**config.mk**
```make
export PLATFORM = ihp-sg13g2
export DESIGN_NAME = otl_trx_router
export DESIGN_NICKNAME = d
export VERILOG_FILES = /design/src/rtl/otl_trx_pkg.sv /design/src/rtl/otl_trx_decode.sv /design/src/rtl/otl_trx_router.sv
export SDC_FILE = /design/constraint.sdc
export NUM_CORES = 1
export LEC_CHECK = 0
export BUFFER_PORTS_ARGS = -buffer_cell sg13g2_buf_2
export CORE_AREA = 25 25 186 189
export DETAILED_ROUTE_END_ITERATION = 7
export DIE_AREA = 0 0 211 214
export PLACE_DENSITY = 0.92
export SYNTH_ARGS = -nofsm -noshare
export SYNTH_HDL_FRONTEND = slang
export SYNTH_HIERARCHICAL = 1
export SYNTH_SLANG_ARGS = --single-unit
export TNS_END_PERCENT = 30
```
**constraint.sdc**
```tcl
create_clock -name clk -period 1.6 [get_ports clk]
set_clock_uncertainty 0.05 [all_clocks]
set_input_delay 0.16 -clock clk [delete_from_list [all_inputs] [get_ports clk]]
set_output_delay 0.16 -clock clk [all_outputs]
set_load 0.005 [all_outputs]
```
**src/rtl/otl_trx_pkg.sv**
```systemverilog
// Shared types and constants for the transceiver register-bus router.
package otl_trx_pkg;

  typedef enum logic {
    W_IDLE,
    W_FWD
  } wr_state_t;

  typedef enum logic [1:0] {
    R_IDLE,
    R_REQ,
    R_WAIT,
    R_RSP
  } rd_state_t;

  // Bit positions inside err_status
  localparam int ERR_DEC = 0;
  localparam int ERR_TMO = 1;

  localparam logic [31:0] ERRDATA_DEFAULT = 32'hDEAD_BEEF;

endpackage

```
**src/rtl/otl_trx_decode.sv**
```systemverilog
// Address decoder: extracts the target-select field and flags whether it
// addresses an existing target.
module otl_trx_decode
  import otl_trx_pkg::*;
#(
  parameter int ADDRW  = 12,
  parameter int SELLSB = 9,
  parameter int SELW   = 3,
  parameter int NTGT   = 4
) (
  input  logic [ADDRW-1:0] addr,
  output logic [SELW-1:0]  sel,
  output logic             mapped
);

  // Bits outside the select field are intentionally ignored here
  logic unused_addr;
  assign unused_addr = ^addr;

  assign sel    = addr[SELLSB+SELW-1:SELLSB];
  assign mapped = (32'(sel) < NTGT);

endmodule

```
**src/rtl/otl_trx_router.sv**
```systemverilog
// Register-bus router: one core-side register port fanned out to NTGT
// targets through registered valid/ready handshakes. Independent write and
// read FSMs; unmapped accesses are answered locally with an error.
// Optional feature macro: OTL_TRX_ROUTER_TIMEOUT_EN (read timeout counter).
module otl_trx_router
  import otl_trx_pkg::*;
#(
  parameter int ADDRW   = 12,
  parameter int DATAW   = 32,
  parameter int NTGT    = 4,
  parameter int SELLSB  = 9,
  parameter int SELW    = 3,
  parameter int TIMEOUT = 255,
  parameter logic [DATAW-1:0] ERRDATA = DATAW'(ERRDATA_DEFAULT)
) (
  input  logic                  clk,
  input  logic                  reset,
  input  logic [DATAW-1:0]      s_wrdata,
  input  logic [ADDRW-1:0]      s_wraddr,
  input  logic                  s_wrvalid,
  output logic                  s_wrready,
  input  logic [ADDRW-1:0]      s_rdaddr,
  input  logic                  s_rdaddrvalid,
  output logic                  s_rdaddrready,
  output logic [DATAW-1:0]      s_rddata,
  output logic                  s_rdvalid,
  input  logic                  s_rdready,
  output logic [NTGT*DATAW-1:0] m_wrdata,
  output logic [NTGT*ADDRW-1:0] m_wraddr,
  output logic [NTGT-1:0]       m_wrvalid,
  input  logic [NTGT-1:0]       m_wrready,
  output logic [NTGT*ADDRW-1:0] m_rdaddr,
  output logic [NTGT-1:0]       m_rdaddrvalid,
  input  logic [NTGT-1:0]       m_rdaddrready,
  input  logic [NTGT*DATAW-1:0] m_rddata,
  input  logic [NTGT-1:0]       m_rdvalid,
  output logic [NTGT-1:0]       m_rdready,
  output logic [1:0]            err_status,
  input  logic                  err_clr
);

  localparam int IDXW = (NTGT > 1) ? $clog2(NTGT) : 1;

  logic [SELW-1:0]  wr_sel;
  logic [SELW-1:0]  rd_sel;
  logic             wr_mapped;
  logic             rd_mapped;
  logic             wr_acc;
  logic             rd_acc;
  logic             dec_err;
  logic             tmo_hit;

  wr_state_t        wr_state;
  logic [ADDRW-1:0] wr_addr_q;
  logic [DATAW-1:0] wr_data_q;
  logic [IDXW-1:0]  wr_idx;

  rd_state_t        rd_state;
  logic [ADDRW-1:0] rd_addr_q;
  logic [IDXW-1:0]  rd_idx;
  logic [DATAW-1:0] rd_slice [NTGT];

  otl_trx_decode #(
    .ADDRW (ADDRW),
    .SELLSB(SELLSB),
    .SELW  (SELW),
    .NTGT  (NTGT)
  ) u_wr_dec (
    .addr  (s_wraddr),
    .sel   (wr_sel),
    .mapped(wr_mapped)
  );

  otl_trx_decode #(
    .ADDRW (ADDRW),
    .SELLSB(SELLSB),
    .SELW  (SELW),
    .NTGT  (NTGT)
  ) u_rd_dec (
    .addr  (s_rdaddr),
    .sel   (rd_sel),
    .mapped(rd_mapped)
  );

  assign wr_acc  = s_wrready & s_wrvalid;
  assign rd_acc  = s_rdaddrready & s_rdaddrvalid;
  assign dec_err = (wr_acc & ~wr_mapped) | (rd_acc & ~rd_mapped);

  // Address/data go to every target slice; only the selected valid is raised
  assign m_wrdata = {NTGT{wr_data_q}};
  assign m_wraddr = {NTGT{wr_addr_q}};
  assign m_rdaddr = {NTGT{rd_addr_q}};

  for (genvar g = 0; g < NTGT; g++) begin : g_slice
    assign rd_slice[g] = m_rddata[g*DATAW +: DATAW];
  end

`ifdef OTL_TRX_ROUTER_TIMEOUT_EN
  localparam int CNTW = $clog2(TIMEOUT + 1);
  logic [CNTW-1:0] tmo_cnt;

  // Fires only when the outstanding phase would otherwise stall this cycle
  assign tmo_hit = (tmo_cnt == CNTW'(TIMEOUT - 1)) &&
                   (((rd_state == R_REQ)  && !m_rdaddrready[rd_idx]) ||
                    ((rd_state == R_WAIT) && !m_rdvalid[rd_idx]));

  // Cycle counter: held at zero while idle so it starts fresh on R_REQ entry
  always_ff @(posedge clk) begin
    if (reset) begin
      tmo_cnt <= '0;
    end else if (rd_state == R_REQ || rd_state == R_WAIT) begin
      tmo_cnt <= tmo_cnt + 1'b1;
    end else begin
      tmo_cnt <= '0;
    end
  end
`else
  logic unused_tmo;
  assign unused_tmo = ^TIMEOUT;
  assign tmo_hit    = 1'b0;
`endif

  // Write payload capture on every accepted write
  always_ff @(posedge clk) begin
    if (wr_acc) begin
      wr_addr_q <= s_wraddr;
      wr_data_q <= s_wrdata;
      wr_idx    <= wr_sel[IDXW-1:0];
    end
  end

  // Write FSM with registered handshake outputs
  always_ff @(posedge clk) begin
    if (reset) begin
      wr_state  <= W_IDLE;
      s_wrready <= 1'b0;
      m_wrvalid <= '0;
    end else begin
      case (wr_state)
        W_IDLE: begin
          if (wr_acc) begin
            if (wr_mapped) begin
              wr_state  <= W_FWD;
              s_wrready <= 1'b0;
              m_wrvalid <= NTGT'(1) << wr_sel[IDXW-1:0];
            end
          end else begin
            s_wrready <= 1'b1;
          end
        end
        W_FWD: begin
          if (m_wrready[wr_idx]) begin
            wr_state  <= W_IDLE;
            s_wrready <= 1'b1;
            m_wrvalid <= '0;
          end
        end
        default: begin
          wr_state  <= W_IDLE;
          s_wrready <= 1'b0;
          m_wrvalid <= '0;
        end
      endcase
    end
  end

  // Read request capture on every accepted read address
  always_ff @(posedge clk) begin
    if (rd_acc) begin
      rd_addr_q <= s_rdaddr;
      rd_idx    <= rd_sel[IDXW-1:0];
    end
  end

  // Read FSM with registered handshake outputs and response data
  always_ff @(posedge clk) begin
    if (reset) begin
      rd_state      <= R_IDLE;
      s_rdaddrready <= 1'b0;
      s_rdvalid     <= 1'b0;
      s_rddata      <= '0;
      m_rdaddrvalid <= '0;
      m_rdready     <= '0;
    end else begin
      case (rd_state)
        R_IDLE: begin
          if (rd_acc) begin
            s_rdaddrready <= 1'b0;
            if (rd_mapped) begin
              rd_state      <= R_REQ;
              m_rdaddrvalid <= NTGT'(1) << rd_sel[IDXW-1:0];
            end else begin
              rd_state  <= R_RSP;
              s_rddata  <= ERRDATA;
              s_rdvalid <= 1'b1;
            end
          end else begin
            s_rdaddrready <= 1'b1;
          end
        end
        R_REQ: begin
          if (m_rdaddrready[rd_idx]) begin
            rd_state      <= R_WAIT;
            m_rdaddrvalid <= '0;
            m_rdready     <= NTGT'(1) << rd_idx;
          end else if (tmo_hit) begin
            rd_state      <= R_RSP;
            m_rdaddrvalid <= '0;
            s_rddata      <= ERRDATA;
            s_rdvalid     <= 1'b1;
          end
        end
        R_WAIT: begin
          if (m_rdvalid[rd_idx]) begin
            rd_state  <= R_RSP;
            m_rdready <= '0;
            s_rddata  <= rd_slice[rd_idx];
            s_rdvalid <= 1'b1;
          end else if (tmo_hit) begin
            rd_state  <= R_RSP;
            m_rdready <= '0;
            s_rddata  <= ERRDATA;
            s_rdvalid <= 1'b1;
          end
        end
        R_RSP: begin
          if (s_rdready) begin
            rd_state      <= R_IDLE;
            s_rdvalid     <= 1'b0;
            s_rdaddrready <= 1'b1;
          end
        end
        default: begin
          rd_state      <= R_IDLE;
          s_rdaddrready <= 1'b0;
          s_rdvalid     <= 1'b0;
          m_rdaddrvalid <= '0;
          m_rdready     <= '0;
        end
      endcase
    end
  end

  // Sticky error flags; a new error in the clearing cycle survives the clear
  always_ff @(posedge clk) begin
    if (reset) begin
      err_status <= '0;
    end else begin
      err_status[ERR_DEC] <= (err_status[ERR_DEC] & ~err_clr) | dec_err;
      err_status[ERR_TMO] <= (err_status[ERR_TMO] & ~err_clr) | tmo_hit;
    end
  end

endmodule

```
**ihp-sg13g2_excerpts/config.mk**
```make
# Excerpt of ihp-sg13g2/config.mk
# The design's config.mk overrides what is set with ?=.
export DONT_USE_CELLS += \
sg13g2_lgcp_1 \
sg13g2_sighold \
sg13g2_slgcp_1 \
sg13g2_dfrbp_2
export IO_PLACER_V ?= Metal2
export IO_PLACER_H ?= Metal3
export CORE_MARGIN ?= 17.5
export PLACE_DENSITY ?= 0.65
export MIN_ROUTING_LAYER    ?= Metal2
export MAX_ROUTING_LAYER    ?= Metal5
```
**ihp-sg13g2_excerpts/tech.lef**
```lef
# Excerpt of ihp-sg13g2/lef/sg13g2_tech.lef
LAYER Metal1
  TYPE ROUTING ;
  DIRECTION HORIZONTAL ;
  PITCH 0.42 ;
  WIDTH 0.16 ;
END Metal1
LAYER Metal2
  TYPE ROUTING ;
  DIRECTION VERTICAL ;
  PITCH 0.48 ;
  WIDTH 0.20 ;
END Metal2
LAYER Metal3
  TYPE ROUTING ;
  DIRECTION HORIZONTAL ;
  PITCH 0.42 ;
  WIDTH 0.20 ;
END Metal3
LAYER Metal4
  TYPE ROUTING ;
  DIRECTION VERTICAL ;
  PITCH 0.48 ;
  WIDTH 0.20 ;
END Metal4
LAYER Metal5
  TYPE ROUTING ;
  DIRECTION HORIZONTAL ;
  PITCH 0.42 ;
  WIDTH 0.20 ;
END Metal5
# Excerpt of ihp-sg13g2/lef/sg13g2_stdcell.lef
SITE CoreSite
  CLASS CORE ;
  SIZE 0.48 BY 3.78 ;
END CoreSite
```
**ihp-sg13g2_excerpts/setRC.tcl**
```tcl
# Excerpt of ihp-sg13g2/setRC.tcl
# kohm/um and pF/um, for estimates until the routed wires are extracted.
set_layer_rc -layer Metal2 -resistance 2.53519E-03 -capacitance 1.69121E-04
set_layer_rc -layer Metal3 -resistance 1.54329E-03 -capacitance 1.82832E-04
set_layer_rc -layer Metal4 -resistance 6.31424E-04 -capacitance 1.66454E-04
set_layer_rc -layer Metal5 -resistance 6.84051E-04 -capacitance 8.57431E-05
set_wire_rc -signal -resistance 2.07259E-03 -capacitance 1.73072E-04
set_wire_rc -clock -resistance 2.48603E-03 -capacitance 1.44812E-04
```
**ihp-sg13g2_excerpts/cells.lib**
```liberty
/* Parts of the Liberty data used for synthesis and timing (excerpt, values as in the source).
   Cells: for some kinds of gate, the type with the most total area after synthesis of run 1. Some
   cells of the worst setup path after synthesis of run 1 are included. Some of that path's arcs
   have their delay table, in full. Where several tables fit an arc's edges, the slowest sets its
   delay; tables that set no delay on this path are left out. Other cells, attributes and tables are
   omitted. */
/* ihp-sg13g2/lib/sg13g2_stdcell_typ_1p20V_25C.lib */
library (sg13g2_stdcell_typ_1p20V_25C) {
  delay_model : table_lookup;
  capacitive_load_unit (1,pf);
  leakage_power_unit : "1pW";
  time_unit : "1ns";
  voltage_unit : "1V";
  nom_temperature : 25;
  nom_voltage : 1.2;
  operating_conditions (sg13g2_stdcell_typ_1p20V_25C) {
    process : 1;
    temperature : 25;
    voltage : 1.2;
  }
  lu_table_template (TIMING_DELAY_7x7ds1) {
    variable_1 : input_net_transition;
    variable_2 : total_output_net_capacitance;
  }
  cell (sg13g2_a221oi_1) {
    area : 14.5152;
    pin (Y) {
      direction : "output";
      function : "!((A1*A2)+(B1*B2)+C1)";
      max_capacitance : 0.3;
      timing () {
        related_pin : "A2";
        timing_sense : negative_unate;
        timing_type : combinational;
        when : "(A1 * B1 * !B2 * !C1)";
        cell_rise (TIMING_DELAY_7x7ds1) {
          index_1 ("0.0186, 0.0966, 0.174, 0.3294, 0.6408, 1.263, 2.5074");
          index_2 ("0.001, 0.0234, 0.039, 0.0648, 0.108, 0.18, 0.3");
          values ( \
            "0.118621, 0.318279, 0.455509, 0.682144, 1.06126, 1.69295, 2.74547", \
            "0.148888, 0.349803, 0.48724, 0.714417, 1.09371, 1.72585, 2.77782", \
            "0.16945, 0.373222, 0.510878, 0.738071, 1.11769, 1.74922, 2.80309", \
            "0.200227, 0.415539, 0.554807, 0.782205, 1.16219, 1.79458, 2.84683", \
            "0.241427, 0.486626, 0.633852, 0.867223, 1.24912, 1.88153, 2.93511", \
            "0.2868, 0.592015, 0.759565, 1.01333, 1.41199, 2.05194, 3.10514", \
            "0.339234, 0.742133, 0.949066, 1.24206, 1.68704, 2.36914, 3.44898" \
          );
        }
      }
    }
    pin (A1) {
      direction : "input";
      capacitance : 0.00296655;
    }
    pin (A2) {
      direction : "input";
      capacitance : 0.00300247;
    }
    pin (B1) {
      direction : "input";
      capacitance : 0.00292453;
    }
    pin (B2) {
      direction : "input";
      capacitance : 0.00302059;
    }
    pin (C1) {
      direction : "input";
      capacitance : 0.0028559;
    }
  }
  cell (sg13g2_and3_2) {
    area : 12.7008;
    pin (X) {
      direction : "output";
      function : "(A*B*C)";
      max_capacitance : 0.6;
      timing () {
        related_pin : "B";
        timing_sense : positive_unate;
        timing_type : combinational;
        cell_fall (TIMING_DELAY_7x7ds1) {
          index_1 ("0.0186, 0.0966, 0.174, 0.3294, 0.6408, 1.263, 2.5074");
          index_2 ("0.001, 0.0468, 0.078, 0.1296, 0.216, 0.36, 0.6");
          values ( \
            "0.078297, 0.144475, 0.180176, 0.238039, 0.33435, 0.494531, 0.761176", \
            "0.118345, 0.185315, 0.221206, 0.279122, 0.375452, 0.535617, 0.802182", \
            "0.146979, 0.216022, 0.252132, 0.310088, 0.406463, 0.566555, 0.832981", \
            "0.18969, 0.263063, 0.299289, 0.35718, 0.453506, 0.613387, 0.880049", \
            "0.249713, 0.332529, 0.369651, 0.427609, 0.523484, 0.683373, 0.950024", \
            "0.324979, 0.423042, 0.462501, 0.521791, 0.617211, 0.77615, 1.0414", \
            "0.417819, 0.536143, 0.58082, 0.643552, 0.739441, 0.897913, 1.16273" \
          );
        }
      }
    }
    pin (A) {
      direction : "input";
      capacitance : 0.00255446;
    }
    pin (B) {
      direction : "input";
      capacitance : 0.00252396;
    }
    pin (C) {
      direction : "input";
      capacitance : 0.00252784;
    }
  }
  cell (sg13g2_buf_1) {
    area : 7.2576;
    cell_leakage_power : 110.317;
    pin (X) {
      direction : "output";
      function : "A";
      max_capacitance : 0.3;
    }
    pin (A) {
      direction : "input";
      capacitance : 0.00226339;
    }
  }
  cell (sg13g2_dfrbpq_1) {
    area : 48.9888;
    cell_leakage_power : 510.516;
    pin (Q) {
      direction : "output";
      function : "IQ";
      max_capacitance : 0.3;
    }
    pin (CLK) {
      direction : "input";
      capacitance : 0.00276968;
    }
    pin (D) {
      direction : "input";
      capacitance : 0.00141962;
    }
    pin (RESET_B) {
      direction : "input";
      capacitance : 0.00508666;
    }
    ff (IQ,IQN) {
      clear : "RESET_B'";
      clocked_on : "CLK";
      next_state : "D";
    }
  }
  cell (sg13g2_mux4_1) {
    area : 38.1024;
    cell_leakage_power : 464.975;
    pin (X) {
      direction : "output";
      function : "(A0*(!S0*!S1))+(A1*(S0*!S1))+(A2*(!S0*S1))+(A3*(S0*S1))";
      max_capacitance : 0.3;
    }
    pin (A0) {
      direction : "input";
      capacitance : 0.0027824;
    }
    pin (A1) {
      direction : "input";
      capacitance : 0.00275974;
    }
    pin (A2) {
      direction : "input";
      capacitance : 0.00278105;
    }
    pin (A3) {
      direction : "input";
      capacitance : 0.00284281;
    }
    pin (S0) {
      direction : "input";
      capacitance : 0.00824878;
    }
    pin (S1) {
      direction : "input";
      capacitance : 0.00501805;
    }
  }
}
```
Word level (Yosys, flattened, before mapping)
Cells that the tools add are included.

storage, ports and cells
  output and inout port bits = 273
  input port bits = 202
  flip-flop bits (word level) = 112
  word-level logic and storage cells = 109

cells by class
  reduce and logical (&&, ||, !) cells = 13
  multiplexer cells = 46
  equal/unequal tests = 13
  shifts and indexed selects = 3
  bitwise logic cells = 14
  $lt $le $gt $ge = 5

operator list
  operator                                                     number
  two-way mux 32 bit                                           5
  binary-select mux 32 bit (select 2 bit)                      1
  case mux 32 bit (2 select lines)                             1
  two-way mux 4 bit                                            8
  case mux 4 bit (2 select lines)                              3
  != test 2 bit (second input constant)                        8
  two-way mux 1 bit                                            15
  AND reduction 4 bit                                          3
  left shift 1 x 2 -> 4 bit (first input constant)             3
  two-way mux 2 bit                                            5
  case mux 2 bit (4 select lines)                              1
  nonzero test 2 bit                                           4
  bitwise AND 1 bit                                            6
  binary-select mux 1 bit (select 2 bit)                       3
  less-than comparator 2 x 3 -> 1 bit (second input constant)  2
  less-than comparator 3 bit (second input constant)           2
  case mux 1 bit (2 select lines)                              3
  AND reduction 3 bit                                          2
  NOT 1 bit                                                    5
  AND reduction 5 bit                                          1
  equality test 2 bit (second input constant)                  2
  AND reduction 2 bit                                          2
  >= comparator 3 bit (second input constant)                  1
  != test 3 bit (second input constant)                        1
  other kinds (6)                                              7

Depth between registers and ports, before layout
Gate-level depths: netlist of run 1.

  word-level depth = 6
  depth in mapped cells = 8
  depth with buffers taken out = 5

Cells and area by module
Netlist of run 1, hierarchy kept.

by module, submodules not included
  module          cells an instance  area an instance (µm²)  seq. area each (µm²)  times used
  otl_trx_router  612                11361.6                 5486.7                1
  otl_trx_decode  4                  29.0                    0.0                   2

Worst setup path before layout of run 1
OpenSTA, ideal clock, no wires.

  path type = reg-to-reg
  from = register rd_idx[1]
  to = register s_rdvalid
  setup time = 0.139 ns
  path buffers = 4
  slack = 0.467 ns
  arrival time = 0.944 ns
  cell stages (with the launch flop) = 9
  clock period less this slack = 1.133 ns
  required time = 1.411 ns
  path through = dfrbpq_1 buf_8 mux2_2 nand3_1 buf_4 and3_2 buf_8 buf_8 a221oi_1

on the way
  word-level cells in the longest chain between the ends = 4

ends and longest elaborated chain
  element                                  line                   source
  start: declaration                       otl_trx_router.sv:60   logic [IDXW-1:0] rd_idx;
  start signal: assignment                 otl_trx_router.sv:171  rd_idx <= rd_sel[IDXW-1:0];
  binary-select mux 1 bit (select 2 bit)   otl_trx_router.sv:214  if (m_rdvalid[rd_idx]) begin
  two-way mux 1 bit (implied by the code)  otl_trx_router.sv:214
  != test 2 bit (no line)                  --
  AND reduction 5 bit (no line)            --
  end signal: assignment                   otl_trx_router.sv:210  s_rdvalid <= 1'b1;
  end signal: assignment                   otl_trx_router.sv:218  s_rdvalid <= 1'b1;
  end signal: assignment                   otl_trx_router.sv:223  s_rdvalid <= 1'b1;
  end: declaration                         otl_trx_router.sv:26   output logic s_rdvalid,

Every way passes these cells. The select of a mux whose other input is x is not followed.
A chain may end at the register's enable or synchronous reset.

Worst setup path after layout of run 1
  from = register rd_idx[1]
  to = register s_rddata[4]

on the way
  word-level cells in the longest chain between the ends = 6
  elaborated cells between the ends (all ways) = 10
  those cells by class = eq/ne (1); mux (7); bitwise (1); reduce/logical (1)

ends and longest elaborated chain
  element                                                 line                   source
  NOT 2 -> 3 bit (implied by the code)                    otl_trx_router.sv:217  s_rddata <= rd_slice[rd_idx];
  binary-select mux 32 bit (select 2 bit)                 otl_trx_router.sv:217
  two-way mux 32 bit (implied by the code) (2 in series)  otl_trx_router.sv:217
  two-way mux 32 bit                                      otl_trx_router.sv:214
  case mux 32 bit (2 select lines)                        otl_trx_router.sv:185  case (rd_state)
  end signal: assignment                                  otl_trx_router.sv:217
  end: declaration                                        otl_trx_router.sv:25   output logic [DATAW-1:0] s_rddata,

Several ways; a longest one is shown, not always the timed one. The select of a mux whose other input is x is not followed.

Use of the excerpt's cells after synthesis of run 1
instances and area
  cell type                      number  area of all instances (µm²)
  dfrbpq_1                       112     5486.7
  buf_1                          187     1357.2
  mux4_1                         34      1295.5
  a221oi_1                       27      391.9
  and3_2                         1       12.7
  types not in the excerpt (28)  259     2875.7
  all cells                      620     11419.7

Worst setup path after synthesis of run 1, arc by arc
OpenSTA, ideal clock, no wires.

start of the path
  path type = reg-to-reg
  launch clock arrival = 0.0000 ns

arcs
  cell type  timing arc  edge in and out  input transition (ns)  fanout  load (pF)  cell delay (ns)  arrival at the output (ns)
  dfrbpq_1   CLK to Q    rise to fall     0.0000                 1       0.0084     0.1635           0.1635
  buf_8      A to X      fall to fall     0.0358                 6       0.0250     0.0797           0.2432
  mux2_2     S to X      fall to rise     0.0255                 3       0.0088     0.1439           0.3870
  nand3_1    B to Y      rise to fall     0.0394                 1       0.0036     0.0759           0.4629
  buf_4      A to X      fall to fall     0.0614                 9       0.0258     0.1004           0.5633
  and3_2     B to X      fall to fall     0.0357                 1       0.0084     0.0978           0.6611
  buf_8      A to X      fall to fall     0.0310                 7       0.0316     0.0798           0.7409
  buf_8      A to X      fall to fall     0.0277                 10      0.0295     0.0775           0.8183
  a221oi_1   A2 to Y     fall to rise     0.0269                 1       0.0014     0.1255           0.9438

at the end point
  arrival time = 0.9438 ns
  required time = 1.4110 ns
  slack = 0.4671 ns

==> results.cfg, run 1 <==
[die]
start_util_pct = 43.8
core_area_sq_mm = 0.0261
chipHeight_um = 214
nWellTaps = 0
pin_count = 475
die_x_um = 211
num_rows = 43
die_area_sq_mm = 0.0452

[setup_path]
cp-start-kind = register
worstSetupPathType = reg -> reg
cp_data_arrival_time_ns = 1.49
max_stage_delay_ns = 0.30
ff2ff_setup_slack_ns = 0.23
crit_path_end_kind = register
required_ns = 1.72
path_max_fanout = 8
path_cells = buf_4 -> buf_2 -> buf_1 -> mux4_1 -> o21ai_1 -> a21oi_1
slowest_stage = dfrbpq_1

[sta]
fanout_violations = 1
setup-tns-final_ns = 0
rsz0062_at_grt = false
maxSlewHeadroom_pct = 89.8
layout_setup_ws_ns = 0.231
finalMaxSlewViolations = 0
fmax_mhz = 730
fin_crit_ns = 1.37
hold_viol = 0
worst_pin_slew_ns = 0.255
min_period_over_period_pct = 85.6
setup_viol = 0

[cells_and_area]
fin_nets = 1315
layout-drive-gt1-share_pct = 45.8
syn2layout_area_growth_pct = 47.7
stdcell_area_sq_mm = 0.0168
num_antenna_cells = 0
stdcell_count = 1111

[global_route]
grtUsageTotal_pct = 11.9
grt_pass1_wl_um = 57100
antenna_found_initial = 1
grt_max_degree = 17
grt_pass1_vias = 6196
grt-ovfl-total = 0

[drt]
wl_per_cell_um = 38.2
dr.pass1.iters = 5
drtAntennaViolNets = 0
drt_first_iter_violations = 487
routed_wl_um = 42400
drc = 0
vias = 6132
viasPerCell = 5.52

[synth]
syn-cell-area_sq_mm = 0.0114
synth_cells = 618
synth_area_per_cell_sq_um = 18.5
synth_warnings = 5

[flow_run]
maxCapViolCount = 0

[outcome]
status = complete, but fails checks
violations = fanout limit

[placed_design]
preCtsSetupSlack_ns = 0.235
dpl.cell_count = 1042
portBuffers = 474
gp_congestion = 0.702
hpwl_um = 33200
dpl_cell_area_sq_mm = 0.0152

[power_and_ir_drop]
peakVddDrop_uv = 6690
p_leak_nw = 737
powerDensity_mw_per_mm2 = 638

[clocking]
htree_num_levels = 4
clock_path_buffers = 2
cts_tree = done
clock-sinks = 112
insertion_delay_ns = 0.30
cts.reportedPaths.clkPinSlew_ns = 0.03
cts_resized = 0
cts_made_buffers = 17
root_buffer = buf_8

[worst_hold_path]
worstHoldPathType = in -> reg
[final timing paths]
| check | start | endpoint | cells past startpoint |
|---|---|---|---|
| worst max register to register | rd_idx[1] | s_rddata[4] | 6 |
| worst min-delay path | reset | rd_state[1] | 2 |
| worst max-delay path | rd_idx[1] | s_rddata[4] | 6 |
| worst min register to register | err_status[1] | err_status[1] | 2 |
[sequential cells by signal (all words and copies together) (netlist names)]
name and count:
wr_state 1, m_wrvalid 4, s_wrready 1, err_status 2
s_rddata 32, m_rdready 4, wr_data_q 32, m_rdaddrvalid 4
rd_idx 2, wr_idx 2, rd_state 2, rd_addr_q 12
wr_addr_q 12, s_rdvalid 1, s_rdaddrready 1
[metal layers]
metal	vias up	global-route usage, %	wire, um
Metal1	2974	-	-
Metal2	2897	29.1	21400
Metal3	251	19.1	19500
Metal4	10	0.344	1440
Metal5	-	0.0843	141
[metrics by stage]
step                hold slack (ns)  power, mW  utilization (%)
finish                       0.0245       10.7             64.6
global route                0.00823       11.2             64.6
CTS                         0.00742       10.7             64.6
detailed placement            0.214       8.33             58.5
global placement              0.214       8.20             58.5
floorplan                     0.169       6.98                -
[cell usage in the layout, fill, tap and decap left out, drive strengths merged, types with 17 or more instances in the layout]
cell type      n
a221oi        27
o21ai         17
dlygate4sd3   52
mux2          63
buf          540
dfrbpq       112
tiehi        112
mux4          34
a21oi         17
inv           58
[worst max-delay path: cells and delay by family (launching register included)]
| family | cells | cell delay, ns |
|---|---|---|
| flops | 1 | 0.30 |
| buf+inv | 3 | 0.59 |
| compound gates | 2 | 0.13 |
| mux | 1 | 0.18 |
[layout make-up]
class                   count  area (sq um)
tie cells                 112           813
clock buffers              17           749
flip-flops and latches    112          5490
multi-input cells         237          3930
inverters                  58           319
repair buffers            575          5550
fillers                  1181          9220
[power by group]
| part | total (mW) | internal [mW] | switching [mW] |
|---|---|---|---|
| Combinational | 3.55 | 2.05 | 1.50 |
| Sequential | 4.93 | 4.53 | 0.398 |
| Clock | 2.27 | 1.50 | 0.774 |
| Total | 10.7 | 8.07 | 2.67 |
[what timing repair did]
action                    4_1_cts  5_1_grt
hold endpoints to repair       52        1
hold buffers                   51        1
setup buffers                   0        0
(Power assumes the default switching activity.)
==> run 2: changes to the inputs <==
Settings changed: CTS_BUF_LIST set to sg13g2_buf_8.
==> run 2 against run 1 <==
Against the previous run:
- the flow still finishes with violations (fanout limit)
- critical endpoint unchanged
- sequential power hardly changed
- critical path type unchanged
- die area did not move
- cell area down 7.0%
==> results.cfg, run 2 (synthesis results as in run 1) <==
[outcome]
status = complete, but fails checks
violations = fanout limit

[flow_run]
maxCapViolCount = 0

[die]
nWellTaps = 0
pin_count = 475
core_area_sq_mm = 0.0261
start_util_pct = 43.8
die_area_sq_mm = 0.0452
chipHeight_um = 214
num_rows = 43
die_x_um = 211

[global_route]
grt_pass1_wl_um = 51100
antenna_found_initial = 0
grt_pass1_vias = 5790
grt_max_degree = 17
grtUsageTotal_pct = 10.6
grt-ovfl-total = 0

[setup_path]
path_max_fanout = 8
reg2reg_depth = 6
worstSetupPathType = reg -> reg
cp-start-kind = register
cp_data_arrival_time_ns = 1.44
r2r_end = s_rddata[4]
ff2ff_setup_slack_ns = 0.22
critPathBufInv = 3
r2r-start = rd_idx[1]
cp_top_family = buffers and inverters
max_stage_delay_ns = 0.31
crit_path_end_kind = register
path_cells = buf_4 -> buf_2 -> buf_1 -> mux4_1 -> o21ai_1 -> a21oi_1
slowest_stage = dfrbpq_1
required_ns = 1.66

[sta]
fanout_violations = 1
maxSlewHeadroom_pct = 90.4
hold_viol = 0
worst_pin_slew_ns = 0.241
min_period_over_period_pct = 86.4
finalMaxSlewViolations = 0
fin_crit_ns = 1.38
rsz0062_at_grt = false
whs_ns = 0.0608
setup-tns-final_ns = 0
fmax_mhz = 724
setup_viol = 0
layout_setup_ws_ns = 0.218

[worst_hold_path]
hp-start = s_rdaddr[4]
worstHoldPathType = in -> reg
hold_path_depth = 2
holdPathEnd = rd_addr_q[4]

[cells_and_area]
syn2layout_area_growth_pct = 37.3
n_fill_cell = 1285
layout-drive-gt1-share_pct = 48.0
final_util_pct = 60.1
num_antenna_cells = 0
reg_top3 = s_rddata: 32 flops, wr_data_q: 32 flops
stdcell_count = 1060
final_cell_mix = buf_2 (480), dfrbpq_1 (112), tiehi (112)
fin_nets = 1264
final_common_cell = buf_2

[clocking]
root_buffer = buf_8
htree_num_levels = 4
cts.reportedPaths.clkPinSlew_ns = 0.04
clock-sinks = 112
cts_tree = done
insertion_delay_ns = 0.24
clock_path_buffers = 2
cts_made_buffers = 17

[power_and_ir_drop]
powerDensity_mw_per_mm2 = 621
peakVddDrop_uv = 6110
p_leak_nw = 776

[placed_design]
dpl.cell_count = 1042
gp_congestion = 0.702
portBuffers = 474
preCtsSetupSlack_ns = 0.235
hpwl_um = 33200

[drt]
drc = 0
wl_per_cell_um = 35.4
drt_first_iter_violations = 315
dr.pass1.iters = 4
drtAntennaViolNets = 0
routed_wl_um = 37500
viasPerCell = 5.33
vias = 5646
==> run 2: power breakdown <==
group | total [mW] | internal, mW | switching [mW]
clock | 1.41 | 0.775 | 0.633
combinational | 3.42 | 1.98 | 1.44
sequential | 4.90 | 4.52 | 0.372
==> run 2: worst max-delay path by stage <==
stage / start / end / cells past startpoint
after floorplan: rd_idx[1] / s_rdvalid / 8
after global routing: rd_idx[1] / s_rddata[22] / 6
after CTS: rd_idx[1] / s_rddata[24] / 6
after detailed placement: rd_idx[1] / s_rddata[24] / 6
after global placement: rd_idx[1] / s_rddata[29] / 6
final: rd_idx[1] / s_rddata[4] / 6
==> run 2: what timing repair did <==
| item | 4_1_cts | 5_1_grt |
|---|---|---|
| endpoints found under the hold margin | 1 | 0 |
| gates resized for setup | 0 | 0 |
| hold buffers | 1 | 0 |
| setup endpoints to repair | 0 | 0 |
| setup buffers | 0 | 0 |
==> run 2: worst register-to-register path, stage delays in order (launching register included) <==
cell	delay (ns)
dfrbpq_1	0.31
buf_4	0.19
buf_2	0.20
buf_1	0.20
mux4_1	0.18
o21ai_1	0.05
a21oi_1	0.08
==> run 2: area by class of cell <==
class | instances | area (sq um) | share of cell area, %
Inverter | 58 | 319 | 2.04
Tie cell | 112 | 813 | 5.19
Clock buffer | 17 | 401 | 2.56
Multi-Input combinational cell | 237 | 3930 | 25.1
Sequential cell | 112 | 5490 | 35.0
Timing Repair Buffer | 524 | 4710 | 30.1
==> run 2: metrics by stage <==
stage	cell area (sq um)	power, mW
after floorplan	12200	6.98
after global routing	15700	10.1
after global placement	15200	8.20
after detailed placement	15200	8.33
final	15700	9.73
after CTS	15700	9.76
==> run 2: metal layers <==
metal   routed length (um)  vias to the layer above  part of all wire [%]  GRT usage, %
Metal1                   -                     2869                     -             -
Metal2               18500                     2632                    49          24.5
Metal3               18500                      141                    49          18.1
Metal4                 568                        4                   1.5         0.187
Metal5                  46                        -                  0.12        0.0383
==> run 3: changes to the inputs <==
Settings changed: GPL_TIMING_DRIVEN set to 0.
==> run 3 against run 2 <==
Against the previous run:
- the run still ends with fanout limit unresolved
- first-iteration DRC count grew 36%
- register-to-register slack lost 0.15 ns
- combinational power grew 21%
- count of clock-buffer cells in the layout is the same
- non-clock buffer count grew 193
- die area is the same
- critical path depth grew 4
- largest power group unchanged
==> results.cfg, run 3 (synthesis results as in run 1) <==
[cells_and_area]
num_antenna_cells = 0
syn2layout_area_growth_pct = 50.9
layout-drive-gt1-share_pct = 42.7
reg_top3 = s_rddata: 32 flops, wr_data_q: 32 flops
stdcell_area_sq_mm = 0.0172
stdcell_count = 1253
fin_nets = 1457
final_common_cell = buf_2
final_cell_mix = buf_2 (493), buf_1 (209), tiehi (112)

[power_and_ir_drop]
seqPwrFrac_pct = 46.6
switching_power_mw = 2.72
combPwrFrac_pct = 39.7
powerDensity_mw_per_mm2 = 605
switching_share_pct = 26.1
p_leak_nw = 694
p_int_mw = 7.69
finalPower_mw = 10.4
peakVddDrop_uv = 9300
clkPwrFrac_pct = 13.7

[die]
start_util_pct = 43.8
die_x_um = 211
pin_count = 475
core_area_sq_mm = 0.0261
die_area_sq_mm = 0.0452
num_rows = 43
chipHeight_um = 214
nWellTaps = 0

[sta]
fanout_violations = 1
setup_viol = 0
maxSlewHeadroom_pct = 83.5
finalMaxSlewViolations = 0
hold_viol = 0
worst_pin_slew_ns = 0.414
min_period_over_period_pct = 95.6
fmax_mhz = 654
setup-tns-final_ns = 0
rsz0062_at_grt = false
fin_crit_ns = 1.53

[placed_design]
portBuffers = 473
hpwl_um = 37000
gp_congestion = 0.699
dpl_cell_area_sq_mm = 0.0167
dpl.cell_count = 1234

[global_route]
grtUsageTotal_pct = 11.8
grt-ovfl-total = 0
grt_max_degree = 17
grt_pass1_wl_um = 57200
grt_pass1_vias = 6518
antenna_found_initial = 0

[clocking]
root_buffer = buf_8
htree_num_levels = 4
clock-sinks = 112
clock_path_buffers = 2
cts_tree = done
insertion_delay_ns = 0.24
cts_made_buffers = 17
cts.reportedPaths.clkPinSlew_ns = 0.03

[worst_hold_path]
worstHoldPathType = in -> reg
hp-start = s_wraddr[8]

[drt]
drt-metal2-wl_um = 20400
drtAntennaViolNets = 0
wl_metal3_um = 20100
drc = 0
routed_wl_um = 42400
vias = 6494
topRoutingLayerUsed = Metal5
dr.pass1.iters = 5
wl_metal4_um = 1580
wl_per_cell_um = 33.8
drt_first_iter_violations = 427
viasPerCell = 5.18

[setup_path]
crit_path_end_kind = register
required_ns = 1.62
startpoint = rd_state[1]
r2r-start = rd_state[1]
path_max_fanout = 8
cp_data_arrival_time_ns = 1.55
cp-start-kind = register
worstSetupPathType = reg -> reg

[outcome]
status = complete, but fails checks
violations = fanout limit

[flow_run]
maxCapViolCount = 0
==> run 3: layout make-up <==
| type | instances | area, sq um |
|---|---|---|
| multi-input combinational | 237 | 3930 |
| sequential | 112 | 5490 |
| fill | 1219 | 8850 |
| clock buffer | 17 | 401 |
| tie | 112 | 813 |
| inverter | 58 | 319 |
| timing repair buffer | 507 | 4590 |
| buffer | 210 | 1660 |
==> run 3: power groups by stage <==
stage / clock, mW / sequential (mW) / combinational (mW)
4_1_cts: 1.46 / 4.85 / 4.11
3_5_place_dp: 0 / 4.88 / 4.08
2_1_floorplan: 0 / 4.80 / 2.18
6_report: 1.42 / 4.85 / 4.14
5_1_grt: 1.56 / 4.91 / 4.38
3_3_place_gp: 0 / 4.84 / 3.85
==> run 3: what timing repair did <==
item / in CTS / in global routing
setup buffers: 0 / 1
gates resized for setup: 9 / 7
hold buffers: 1 / 0
hold endpoints to repair: 1 / 0
pin swaps: 1 / 4
endpoints found under the setup margin: 23 / 18
==> run 3: worst paths after layout <==
| kind | end | slack [ns] | depth (start not counted) |
|---|---|---|---|
| min | wr_addr_q[8] | 0.06 | 2 |
| max reg2reg | s_rddata[25] | 0.07 | 10 |
| max | s_rddata[25] | 0.07 | 10 |
| min reg2reg | err_status[1] | 0.23 | 2 |
==> run 3: through the flow <==
step / setup WS, ns / hold slack, ns / utilization [%]
after floorplan: 0.467 / 0.169 / -
after global placement: 0.336 / 0.212 / 63.3
after detailed placement: -0.170 / 0.215 / 64.2
after CTS: 0.000642 / 0.0452 / 65.9
after global routing: 0.00654 / 0.00405 / 66.0
final: 0.0703 / 0.0604 / 66.0
==> run 3: routing by layer <==
metal / GRT usage, % / up-vias
Metal5: 0.245 / -
Metal4: 0.629 / 12
Metal3: 19.8 / 226
Metal2: 27.5 / 3002
Metal1: - / 3254
==> run 3: worst max-delay path: stages, from the launching register on <==
cell and delay, ns:
dfrbpq_2 0.18, buf_8 0.07, buf_4 0.08, or4_1 0.21, buf_2 0.09, buf_2 0.12
and3_2 0.12, buf_8 0.08, buf_8 0.08, buf_4 0.09, a221oi_1 0.18
